==> config.mk <==
export PLATFORM = ihp-sg13g2
export DESIGN_NAME = serial_subtractor
export DESIGN_NICKNAME = d
export VERILOG_FILES = /design/src/rtl/serial_subtractor.sv
export SDC_FILE = /design/constraint.sdc
export NUM_CORES = 1
export LEC_CHECK = 0
export BUFFER_PORTS_ARGS = -buffer_cell sg13g2_buf_2
export CAP_MARGIN = 40
export CORE_ASPECT_RATIO = 0.7
export CORE_UTILIZATION = 30
export DETAILED_ROUTE_END_ITERATION = 8
export PLACE_DENSITY = 0.5
export SYNTH_ARGS = -nofsm -noshare
export SYNTH_HDL_FRONTEND = slang
export SYNTH_SLANG_ARGS = --single-unit
==> constraint.sdc <==
create_clock -name clk -period 1 [get_ports clk]
set_clock_uncertainty 0.1 [all_clocks]
set_input_delay 0.3 -clock clk [delete_from_list [all_inputs] [get_ports clk]]
set_output_delay 0.3 -clock clk [all_outputs]
set_load 0.01 [all_outputs]
==> src/rtl/serial_subtractor.sv <==
// Bit-serial unsigned subtractor: diff = a - b (mod 2^WIDTH), one bit per clock,
// LSB first. The borrow chain of a ripple subtractor is folded in time into a
// single running-borrow flop. Start/busy/done handshake; results are registered
// and hold until the next completion.
module serial_subtractor #(
    parameter int WIDTH = 8
) (
    input  logic             clk,
    input  logic             rst,
    input  logic             start,
    input  logic [WIDTH-1:0] a,
    input  logic [WIDTH-1:0] b,
    output logic [WIDTH-1:0] diff,
    output logic             borrow,
    output logic             zero,
    output logic             busy,
    output logic             done
);

    // Counter must hold 0..WIDTH-1; the +1 keeps CW >= 1 even for WIDTH=1.
    localparam int CW = $clog2(WIDTH + 1);
    localparam logic [CW-1:0] LAST_BIT = CW'(WIDTH - 1);

    typedef enum logic [1:0] {
        ST_IDLE  = 2'd0,
        ST_SHIFT = 2'd1,
        ST_DONE  = 2'd2
    } state_t;

    // Full-subtractor cell: returns {borrow_out, difference_bit}.
    function automatic logic [1:0] sub_bit(input logic x, input logic y, input logic br_in);
        logic d;
        logic br_out;
        d      = x ^ y ^ br_in;
        br_out = (~x & y) | (~(x ^ y) & br_in);
        return {br_out, d};
    endfunction

    state_t           state_q, state_d;
    logic [WIDTH-1:0] a_sh_q, a_sh_d;
    logic [WIDTH-1:0] b_sh_q, b_sh_d;
    logic [WIDTH-1:0] res_q, res_d;
    logic [CW-1:0]    cnt_q, cnt_d;
    logic             br_q, br_d;
    logic [WIDTH-1:0] diff_q, diff_d;
    logic             borrow_q, borrow_d;
    logic             zero_q, zero_d;
    logic             busy_q, busy_d;
    logic             done_q, done_d;

    logic [1:0]       cell_s;
    logic [WIDTH-1:0] res_next_s;

    // One bit of the subtraction: LSBs of the operand shifters plus running borrow.
    always_comb begin
        cell_s     = sub_bit(a_sh_q[0], b_sh_q[0], br_q);
        // New difference bit enters at the MSB; after WIDTH steps the LSB sits at bit 0.
        res_next_s = WIDTH'({cell_s[0], res_q} >> 1);
    end

    // Next-state and datapath control; every register holds unless told otherwise.
    always_comb begin
        state_d  = state_q;
        a_sh_d   = a_sh_q;
        b_sh_d   = b_sh_q;
        res_d    = res_q;
        cnt_d    = cnt_q;
        br_d     = br_q;
        diff_d   = diff_q;
        borrow_d = borrow_q;
        zero_d   = zero_q;
        busy_d   = busy_q;
        done_d   = 1'b0;

        case (state_q)
            ST_IDLE, ST_DONE: begin
                if (start) begin
                    // Accept: operands captured here only; outputs keep the old result.
                    a_sh_d  = a;
                    b_sh_d  = b;
                    cnt_d   = '0;
                    br_d    = 1'b0;
                    busy_d  = 1'b1;
                    state_d = ST_SHIFT;
                end else begin
                    busy_d  = 1'b0;
                    state_d = ST_IDLE;
                end
            end
            ST_SHIFT: begin
                // start is deliberately ignored here: no queuing, no restart.
                a_sh_d = a_sh_q >> 1;
                b_sh_d = b_sh_q >> 1;
                res_d  = res_next_s;
                br_d   = cell_s[1];
                cnt_d  = cnt_q + {{(CW-1){1'b0}}, 1'b1};
                if (cnt_q == LAST_BIT) begin
                    diff_d   = res_next_s;
                    borrow_d = cell_s[1];
                    zero_d   = (res_next_s == '0);
                    busy_d   = 1'b0;
                    done_d   = 1'b1;
                    state_d  = ST_DONE;
                end else begin
                    state_d  = ST_SHIFT;
                end
            end
            default: begin
                // Unreachable encoding: recover to a clean idle.
                busy_d  = 1'b0;
                state_d = ST_IDLE;
            end
        endcase
    end

    // State and datapath registers; synchronous reset discards any partial result.
    always_ff @(posedge clk) begin
        if (rst) begin
            state_q  <= ST_IDLE;
            a_sh_q   <= '0;
            b_sh_q   <= '0;
            res_q    <= '0;
            cnt_q    <= '0;
            br_q     <= 1'b0;
            diff_q   <= '0;
            borrow_q <= 1'b0;
            zero_q   <= 1'b0;
            busy_q   <= 1'b0;
            done_q   <= 1'b0;
        end else begin
            state_q  <= state_d;
            a_sh_q   <= a_sh_d;
            b_sh_q   <= b_sh_d;
            res_q    <= res_d;
            cnt_q    <= cnt_d;
            br_q     <= br_d;
            diff_q   <= diff_d;
            borrow_q <= borrow_d;
            zero_q   <= zero_d;
            busy_q   <= busy_d;
            done_q   <= done_d;
        end
    end

    assign diff   = diff_q;
    assign borrow = borrow_q;
    assign zero   = zero_q;
    assign busy   = busy_q;
    assign done   = done_q;

endmodule

==> metrics.txt, run 1 <==
status=finished, violations left; failing checks=negative setup slack; share of power burned in registers=0.677; Peak supply drop=4210 uV; final wirelength=6590 um; Clk pwr share=0.214; RSZ-0062 raised after global routing=yes; Synth top area share=0.572; switching pwr=approximately 0.62 mW; Fmax=0.993 GHz; CTS tree=done; Hold WS=around 0.15 ns; Mapped Area=between 3000 and 4000 sq um; num rows=23; Most used DFF post-synth=dfrbpq_1; Post-DP HPWL=4750 um; htree depth=3; NumNets Final=336; IO buf count=30; number of remaining DRC errors=0; dpl cells=300; HP Class=in2reg; Warnings, synthesis=1; Worst Setup SP=state_q[0]; Static Leak=427 nW; I/O pin count=31; max-fanout violation count=0; # setup viols final=1; Max Cap Viol=0; share of cells above drive strength 1=0.305; syn avg cell area=between 15 and 20 sq um; vias in the first global route=between 1500 and 2000; Die Area=roughly 21000 sq um; DRT iter0 DRCs=just over 100; Initial Utilization=0.317; largest net degree at the start of global routing=9; Synth top cells by count=42 x dfrbpq_1, 40 x nor2_1, 34 x nand2_1, 22 x a21oi_1, 16 x nor3_1; # diodes=0; gr ovfl total=0; Slew Limit Fails=0; Post-Place Worst Slack=-0.159 ns; CTS Buf Count=9; drt wl/cell=between 20 and 25 um; post-synthesis sequential area ratio=0.572; period utilization=1.01; Final min period=1.01 ns; Unique masters post-synth=24; via count=1598; CTS root buffer=buf_4; Rel. slew slack=0.926; Placer Congestion=0.478; crit path DAT=about 1.0 ns; Critical Path Sink Type=flop; Worst-path clk slew=0.05 ns; P_int=a little under 3 mW; initial antenna violation count=0; vias per cell=4.98; grt peak-use layer=Metal2; Cell Pwr Density=722 nW/um^2; Worst R2R Start=state_q[0]; Final Power=3.52 mW; Startpoint Class=flop; Yosys reg bits=42; Fin. Hold Viols=0; Mapped Cells=~210; CP required=1.01 ns; fin worst setup slack=-0.00752 ns; antenna-violating nets left=0; Metal3 Use GR=0.0806; Metal4 Usage GRT=0; leading area contributor after synthesis=dfrbpq_1; CP max FO=4; deepest clock path buffer count=2; top cells by area, synth=dfrbpq_1 57%, nor2_1 8.1%, mux2_1 7.1%, nand2_1 6.9%, a21oi_1 5.5%; DRT Pass-1 Iters=4; first-pass GRT wire length=between 10000 and 15000 um; combinational share of power=0.109; num tapcells=0; r2r setup slk=-0.008 ns; Syn-to-layout area delta=35.7%; fill count=710; Clock Latency Late Sink=0.24 ns; Tightest Pin Transition=0.186 ns; most frequent cell after synthesis=dfrbpq_1; routing usage on Metal2=0.0951; switching share of power=0.176; Die Wd=approximately 170 um; hold_sp=rst; WS Path Type=reg2reg; reg2reg end=borrow; core area=11400 sq um; hold path depth=2; Chip Height=127 um; CTS Sinks=42; hold bufs inserted after CTS=0; reg2reg path depth=6; GRT Total Usage=0.0436; final cell count without fillers=~320; Hold EP=a_sh_q[3]
==> registers in the layout, indices dropped and copies added (netlist names), 2 cells and up <==
register,cells
a_sh_q,8
state_q,2
cnt_q,4
b_sh_q,8
diff,8
res_q,7
==> layer usage <==
metal | wire (um) | up-vias
Metal1 | - | 913
Metal2 | 3300 | 672
Metal3 | 3210 | 13
Metal4 | 80 | 0
Metal5 | 0 | -
==> per-stage QoR <==
step / util / setup TNS [ns] / cell area, sq um
2_1_floorplan: - / -0.479 / 3900
3_3_place_gp: 0.386 / -2.62 / 4380
3_5_place_dp: 0.386 / -2.63 / 4380
4_1_cts: 0.404 / 0 / 4590
5_1_grt: 0.430 / -1.02 / 4880
6_report: 0.430 / -0.00752 / 4880
==> critical path, cell delays in order (launching register included) <==
cell and delay (ns):
dfrbpq_1 0.19, nor2b_2 0.13, nand4_1 0.13, buf_2 0.13, buf_1 0.10, nor2_2 0.06
nor3_1 0.04
==> power groups by stage <==
stage	Clock, mW	Combinational, mW	Sequential, mW
after floorplan	0	0.201	2.41
after CTS	0.783	0.310	2.39
final	0.755	0.383	2.39
after detailed placement	0	0.302	2.42
after global routing	0.863	0.420	2.39
after global placement	0	0.302	2.41
==> cells in the final DEF, fill, tap and decap left out <==
master     n
nor3_1     9
nor3_2     7
nand2_2    7
tiehi     42
a21oi_2    3
o21ai_1    3
buf_2     37
buf_1     21
nand3_1    2
nand2_1   27
nor2_2    17
buf_16     1
mux2_1    14
a22oi_1    3
xnor2_1    2
dfrbpq_1  42
nor4_1     1
inv_1      6
nand2b_2   1
and2_1     1
nand2b_1   2
buf_4     14
nor2_1    23
nor2b_2    3
a21oi_1   19
buf_8      8
and4_1     1
or3_1      2
nand4_1    2
nand3b_1   1
==> layout make-up <==
class / count / area [sq um] / share of cell area
tie cells: 42 / 305 / 0.0624
clock inverters: 6 / 32.7 / 0.00669
repair buffers: 72 / 795 / 0.163
multi-input cells: 150 / 1560 / 0.320
clock buffers: 9 / 131 / 0.0268
flip-flops and latches: 42 / 2060 / 0.421
==> cells by family after synthesis <==
kind of cell,share of synthesized area
compound gates,0.0721
xor+xnor,0.00807
buf+inv,0.0373
flops,0.572
mux,0.0706
other cells,0.00202
simple gates,0.238
==> worst max path at each step <==
| stage | cells after the start | slack (ns) | to |
|---|---|---|---|
| finish | 6 | -0.008 | borrow |
| global route | 6 | -0.07 | diff[5] |
| CTS | 6 | 0.003 | cnt_q[2] |
| detailed placement | 7 | -0.16 | a_sh_q[6] |
| global placement | 7 | -0.16 | a_sh_q[1] |
| floorplan | 6 | -0.07 | b_sh_q[0] |
==> timing repair <==
action | CTS | global route
setup buffers | 3 | 4
resized for setup | 7 | 46
endpoints found under the setup margin | 28 | 33
pin swaps | 1 | 5
(Power assumes the default switching activity.)
==> inputs of run 2 (changes only) <==
--- a/config.mk
+++ b/config.mk
@@ -5,7 +5,7 @@
 export SDC_FILE = /design/constraint.sdc
 export NUM_CORES = 1
 export LEC_CHECK = 0
-export BUFFER_PORTS_ARGS = -buffer_cell sg13g2_buf_2
+export BUFFER_PORTS_ARGS = -buffer_cell sg13g2_buf_4
 export CAP_MARGIN = 40
 export CORE_ASPECT_RATIO = 0.7
 export CORE_UTILIZATION = 30
==> run 2 against run 1 <==
The run still ends with negative setup slack unresolved. Critical path depth is 1 higher. Via count up 2.4%. Critical endpoint is now cnt_q[2]. Sequential share of layout area shrank 2.7 points. Largest power group unchanged. Count of clock-buffer cells in the layout is the same. Design area grew 6.8%. Power increased by 1.6%. Worst setup slack lost 0.024 ns. Die area is the same. Non-clock buffer count up 5. Final cell count increased by 1.6%.
==> metrics.txt, run 2 (synthesis gave the netlist of run 1 again) <==
Die Area=21000 sq um; CTS Buf Count=9; HP Class=in2reg; Chip Height=127 um; gr ovfl total=0; via count=1637; Final min period=1.03 ns; WS Path Type=reg2reg; Peak supply drop=slightly below 9000 uV; Post-DP HPWL=just under 5000 um; GRT Total Usage=0.0454; crit path DAT=between 1 and 1.5 ns; post-route design area=5220 sq um; hold bufs inserted after CTS=0; Initial Utilization=0.317; Static Leak=414 nW; Critical Path Sink Type=flop; num rows=23; most frequent cells in the layout=43 x buf_4, 42 x tiehi, 41 x dfrbpq_1; Tightest Pin Transition=approximately 0.20 ns; vias per cell=5.02; Max Cap Viol=0; CTS tree=done; Cell Pwr Density=687 nW/um^2; Fmax=0.969 GHz; Post-Place Worst Slack=-0.175 ns; Startpoint Class=flop; Slew Limit Fails=0; num tapcells=0; Die Wd=166 um; number of remaining DRC errors=0; max-fanout violation count=0; NumNets Final=341; CP required=roughly 1.0 ns; CP max FO=3; IO buf count=30; DRT iter0 DRCs=56; vias in the first global route=1792; CTS root buffer=buf_4; failing checks=negative setup slack; Fin. Hold Viols=0; Worst-path clk slew=0.05 ns; DRT Pass-1 Iters=4; initial antenna violation count=0; most common cell after layout, fill and taps aside=buf_4; WL Metal4=59 um; largest net degree at the start of global routing=9; first-pass GRT wire length=10700 um; dpl cell area=4640 sq um; Clock Latency Late Sink=0.23 ns; RSZ-0062 raised after global routing=yes; htree depth=3; status=finished, violations left; WL Metal3=3310 um; period utilization=1.03; # setup viols final=11; Metal2 WL=3340 um; antenna-violating nets left=0; deepest clock path buffer count=2; share of cells above drive strength 1=0.322; CTS Sinks=42; Syn-to-layout area delta=45.0%; I/O pin count=31; drt wl/cell=20.6 um; Rel. slew slack=0.921; Placer Congestion=0.478; core area=11400 sq um; final wirelength=6710 um; fin worst setup slack=-0.0318 ns; # diodes=0
==> run 2: cell count changes in the layout (fill, tap and decap cells not counted), moves of 4 or more <==
cell	previous run	this run
nand2_1	27	22
buf_4	14	43
buf_16	1	5
nor2_1	23	27
nor2_2	17	13
buf_2	37	9
nand2_2	7	12
==> run 2: path summary, 6_finish.rpt <==
kind                                 start         to  slack [ns]  depth (start not counted)
worst max-delay path            state_q[0]   cnt_q[2]       -0.03                          7
worst min-delay path                   rst  a_sh_q[4]        0.14                          2
worst max register to register  state_q[0]   cnt_q[2]       -0.03                          7
worst min register to register     diff[6]    diff[6]        0.20                          2
==> run 2: power by group <==
group / total [mW] / internal (mW) / switching, mW
registers: 2.39 / 2.36 / 0.0282
clock network: 0.745 / 0.349 / 0.396
logic: 0.449 / 0.250 / 0.199
total: 3.58 / 2.96 / 0.623
==> run 2: timing repair <==
| action | in CTS | in global routing |
|---|---|---|
| endpoints found under the setup margin | 29 | 39 |
| pin swaps | 3 | 12 |
| resized for setup | 7 | 48 |
| gates cloned | 0 | 0 |
| setup buffers | 2 | 6 |
==> run 2: worst max-delay path, cell delays in order, from the launching register on <==
cell and delay (ns):
dfrbpq_2 0.19, nor2b_2 0.12, buf_2 0.10, buf_8 0.08, nor2_2 0.04, buf_2 0.09, o21ai_1 0.11, a21oi_1 0.08
==> run 2: metal layers <==
| metal | global-route usage | vias to the layer above | share of wire |
|---|---|---|---|
| Metal4 | 0 | 0 | 0.0088 |
| Metal3 | 0.0840 | 13 | 0.49 |
| Metal5 | 0 | - | 0 |
| Metal1 | - | 920 | - |
| Metal2 | 0.0991 | 704 | 0.50 |
==> run 2: cell type report <==
type                       instances  area (sq um)
multi-input combinational        150          1580
timing repair buffer              77          1110
clock inverter                     6          32.7
clock buffer                       9           131
fill                             694          6130
tie                               42           305
sequential                        42          2060
==> run 2: metrics by stage <==
stage	setup TNS (ns)	util	cells	hold slack [ns]	total power [mW]
finish	-0.137	0.460	326	0.142	3.58
detailed placement	-2.94	0.409	303	0.194	2.76
global route	-1.82	0.460	326	0.141	3.72
floorplan	-0.479	-	248	0.182	2.61
global placement	-2.82	0.409	303	0.186	2.76
CTS	-0.108	0.428	320	0.132	3.52
==> inputs of run 3 (changes only) <==
--- a/config.mk
+++ b/config.mk
@@ -5,12 +5,13 @@
 export SDC_FILE = /design/constraint.sdc
 export NUM_CORES = 1
 export LEC_CHECK = 0
+export ABC_AREA = 1
 export BUFFER_PORTS_ARGS = -buffer_cell sg13g2_buf_4
 export CAP_MARGIN = 40
 export CORE_ASPECT_RATIO = 0.7
 export CORE_UTILIZATION = 30
 export DETAILED_ROUTE_END_ITERATION = 8
-export PLACE_DENSITY = 0.5
+export PLACE_DENSITY = 0.48
 export SYNTH_ARGS = -nofsm -noshare
 export SYNTH_HDL_FRONTEND = slang
 export SYNTH_SLANG_ARGS = --single-unit
==> constraint.sdc (replaced) <==
create_clock -name clk -period 1.15 [get_ports clk]
set_clock_uncertainty 0.1 [all_clocks]
set_input_delay 0.345 -clock clk [delete_from_list [all_inputs] [get_ports clk]]
set_output_delay 0.345 -clock clk [all_outputs]
set_load 0.01 [all_outputs]
==> run 3 against run 2 <==
The flow now finishes without violations. Global-route usage about the same. Worst setup slack improved by 0.13 ns. Synthesized cell count decreased by 3.9%. Sequential cell count stayed put. Design area fell by 15%. Routed wire length down 8.2%.
==> metrics.txt, run 3 <==
Max Cap Viol=0; first-pass GRT wire length=between 10000 and 15000 um; crit path DAT=1.06 ns; Mapped Area=3410 sq um; vias per cell=about 5.0; max incr delay on CP=0.22 ns; num rows=23; num tapcells=0; Initial Utilization=0.309; final cell count without fillers=about 300; Post-DP HPWL=~4700 um; fill count=696; CTS Buf Count=9; Setup Buffers After CTS=0; Placer Congestion=0.451; Synth top area share=0.604; WL Metal3=2980 um; CP max FO=5; final setup TNS=0 ns; Clock Latency Late Sink=0.23 ns; Rel. slew slack=0.925; Cell Pwr Density=679 nW/um^2; syn avg cell area=17.1 sq um; NumNets Final=313; Post-Place Worst Slack=a little over 0.009 ns; WS Path Type=reg2reg; Fin. Hold Viols=0; Yosys reg bits=42; drt wl/cell=20.7 um; Die Wd=162 um; final wirelength=6150 um; Startpoint Class=flop; top cells by area, synth=dfrbpq_1 60%, o21ai_1 9.1%, nor3_1 7.2%, nor2_1 4.9%, a21oi_1 4.3%; max-fanout violation count=0; CTS root buffer=buf_4; Mapped Cells=199; final core occ=0.403; Metal2 WL=3160 um; CP required=between 1 and 1.5 ns; Hold WS=0.190 ns; dpl cell area=4270 sq um; Synth top cells by count=42 x dfrbpq_1, 34 x o21ai_1, 27 x nor3_1, 23 x nor2_1, 16 x a21oi_1; Most used DFF post-synth=dfrbpq_1; r2r setup slk=0.09 ns; Slew Limit Fails=0; Final Power=approximately 3 mW; Tightest Pin Transition=0.187 ns; I/O pin count=31; Critical Path Sink Type=flop; period utilization=0.918; DRT iter0 DRCs=45; # diodes=0; via count=1480; Static Leak=431 nW; initial antenna violation count=0; IO buf count=30; CTS Sinks=42; deepest clock path buffer count=2; CP max stage cell=dfrbpq_1; post-route design area=~4400 sq um; most frequent cells in the layout=43 x buf_4, 42 x dfrbpq_1, 42 x tiehi; Unique masters post-synth=21; Fmax=between 0.9 and 1 GHz; Worst-path clk slew=0.04 ns; GRT Total Usage=0.0453; number of remaining DRC errors=0; vias in the first global route=around 1700; core area=11000 sq um; htree depth=3; Die Area=just over 20000 sq um; Warnings, synthesis=1; Peak supply drop=just under 10000 uV; share of cells above drive strength 1=0.201; Final min period=1.06 ns; Chip Height=124 um; post-synthesis sequential area ratio=0.604; Syn-to-layout area delta=30.4%; largest net degree at the start of global routing=9; fin worst setup slack=0.0941 ns; WL Metal4=7 um; HP Class=reg2reg; CTS tree=done; # setup viols final=0; antenna-violating nets left=0; DRT Pass-1 Iters=4; leading area contributor after synthesis=dfrbpq_1; most frequent cell after synthesis=dfrbpq_1; gr ovfl total=0; worst-path cell chain=nand2_2 > nor2b_2 > nand2b_2 > nor2_2 > buf_2 > nand3_1 > a21oi_1; most common cell after layout, fill and taps aside=buf_4; status=complete, no violations; dpl cells=283; RSZ-0062 raised after global routing=no
-- run 3: power breakdown --
part | internal [mW] | switching, mW
clock network | 0.303 | 0.342
registers | 2.08 | 0.0312
logic | 0.113 | 0.153
-- run 3: final timing paths --
path | startpoint | endpoint | cells past startpoint
min | cnt_q[3] | cnt_q[3] | 2
max reg2reg | cnt_q[0] | zero | 7
min reg2reg | cnt_q[3] | cnt_q[3] | 2
max | cnt_q[0] | zero | 7
-- run 3: final cells by class --
| class | instances | area, sq um | area share |
|---|---|---|---|
| sequential | 42 | 2060 | 0.463 |
| multi-input combinational | 128 | 1150 | 0.259 |
| timing repair buffer | 54 | 664 | 0.150 |
| tie | 42 | 305 | 0.0686 |
| clock buffer | 9 | 131 | 0.0294 |
| inverter | 17 | 99.8 | 0.0225 |
| clock inverter | 6 | 32.7 | 0.00735 |
-- run 3: logic make-up after synthesis --
logic type	count (synthesis)	synth area share
xor gates and xnor gates	2	0.00852
other	1	0.00213
and+or+nand+nor	73	0.186
DFF	42	0.604
AOI/OAI and AO/OA	53	0.144
buffers and inverters	28	0.0559
-- run 3: repair_timing --
| item | CTS | global route |
|---|---|---|
| resized for setup | 0 | 3 |
| hold buffers | 0 | 0 |
| endpoints found under the setup margin | 0 | 4 |
-- run 3: metal layers --
| layer | vias to the layer above | GRT usage | share of wire |
|---|---|---|---|
| Metal1 | 864 | - | - |
| Metal2 | 614 | 0.0987 | 0.51 |
| Metal3 | 2 | 0.0837 | 0.48 |
| Metal4 | 0 | 0 | 0.0011 |
| Metal5 | - | 0 | 0 |
-- run 3: worst max-delay path, delay by kind of cell (launching register included) --
kind | cells | cell delay, ns
simple gates | 5 | 0.41
flops | 1 | 0.22
buf+inv | 1 | 0.13
compound gates | 1 | 0.07
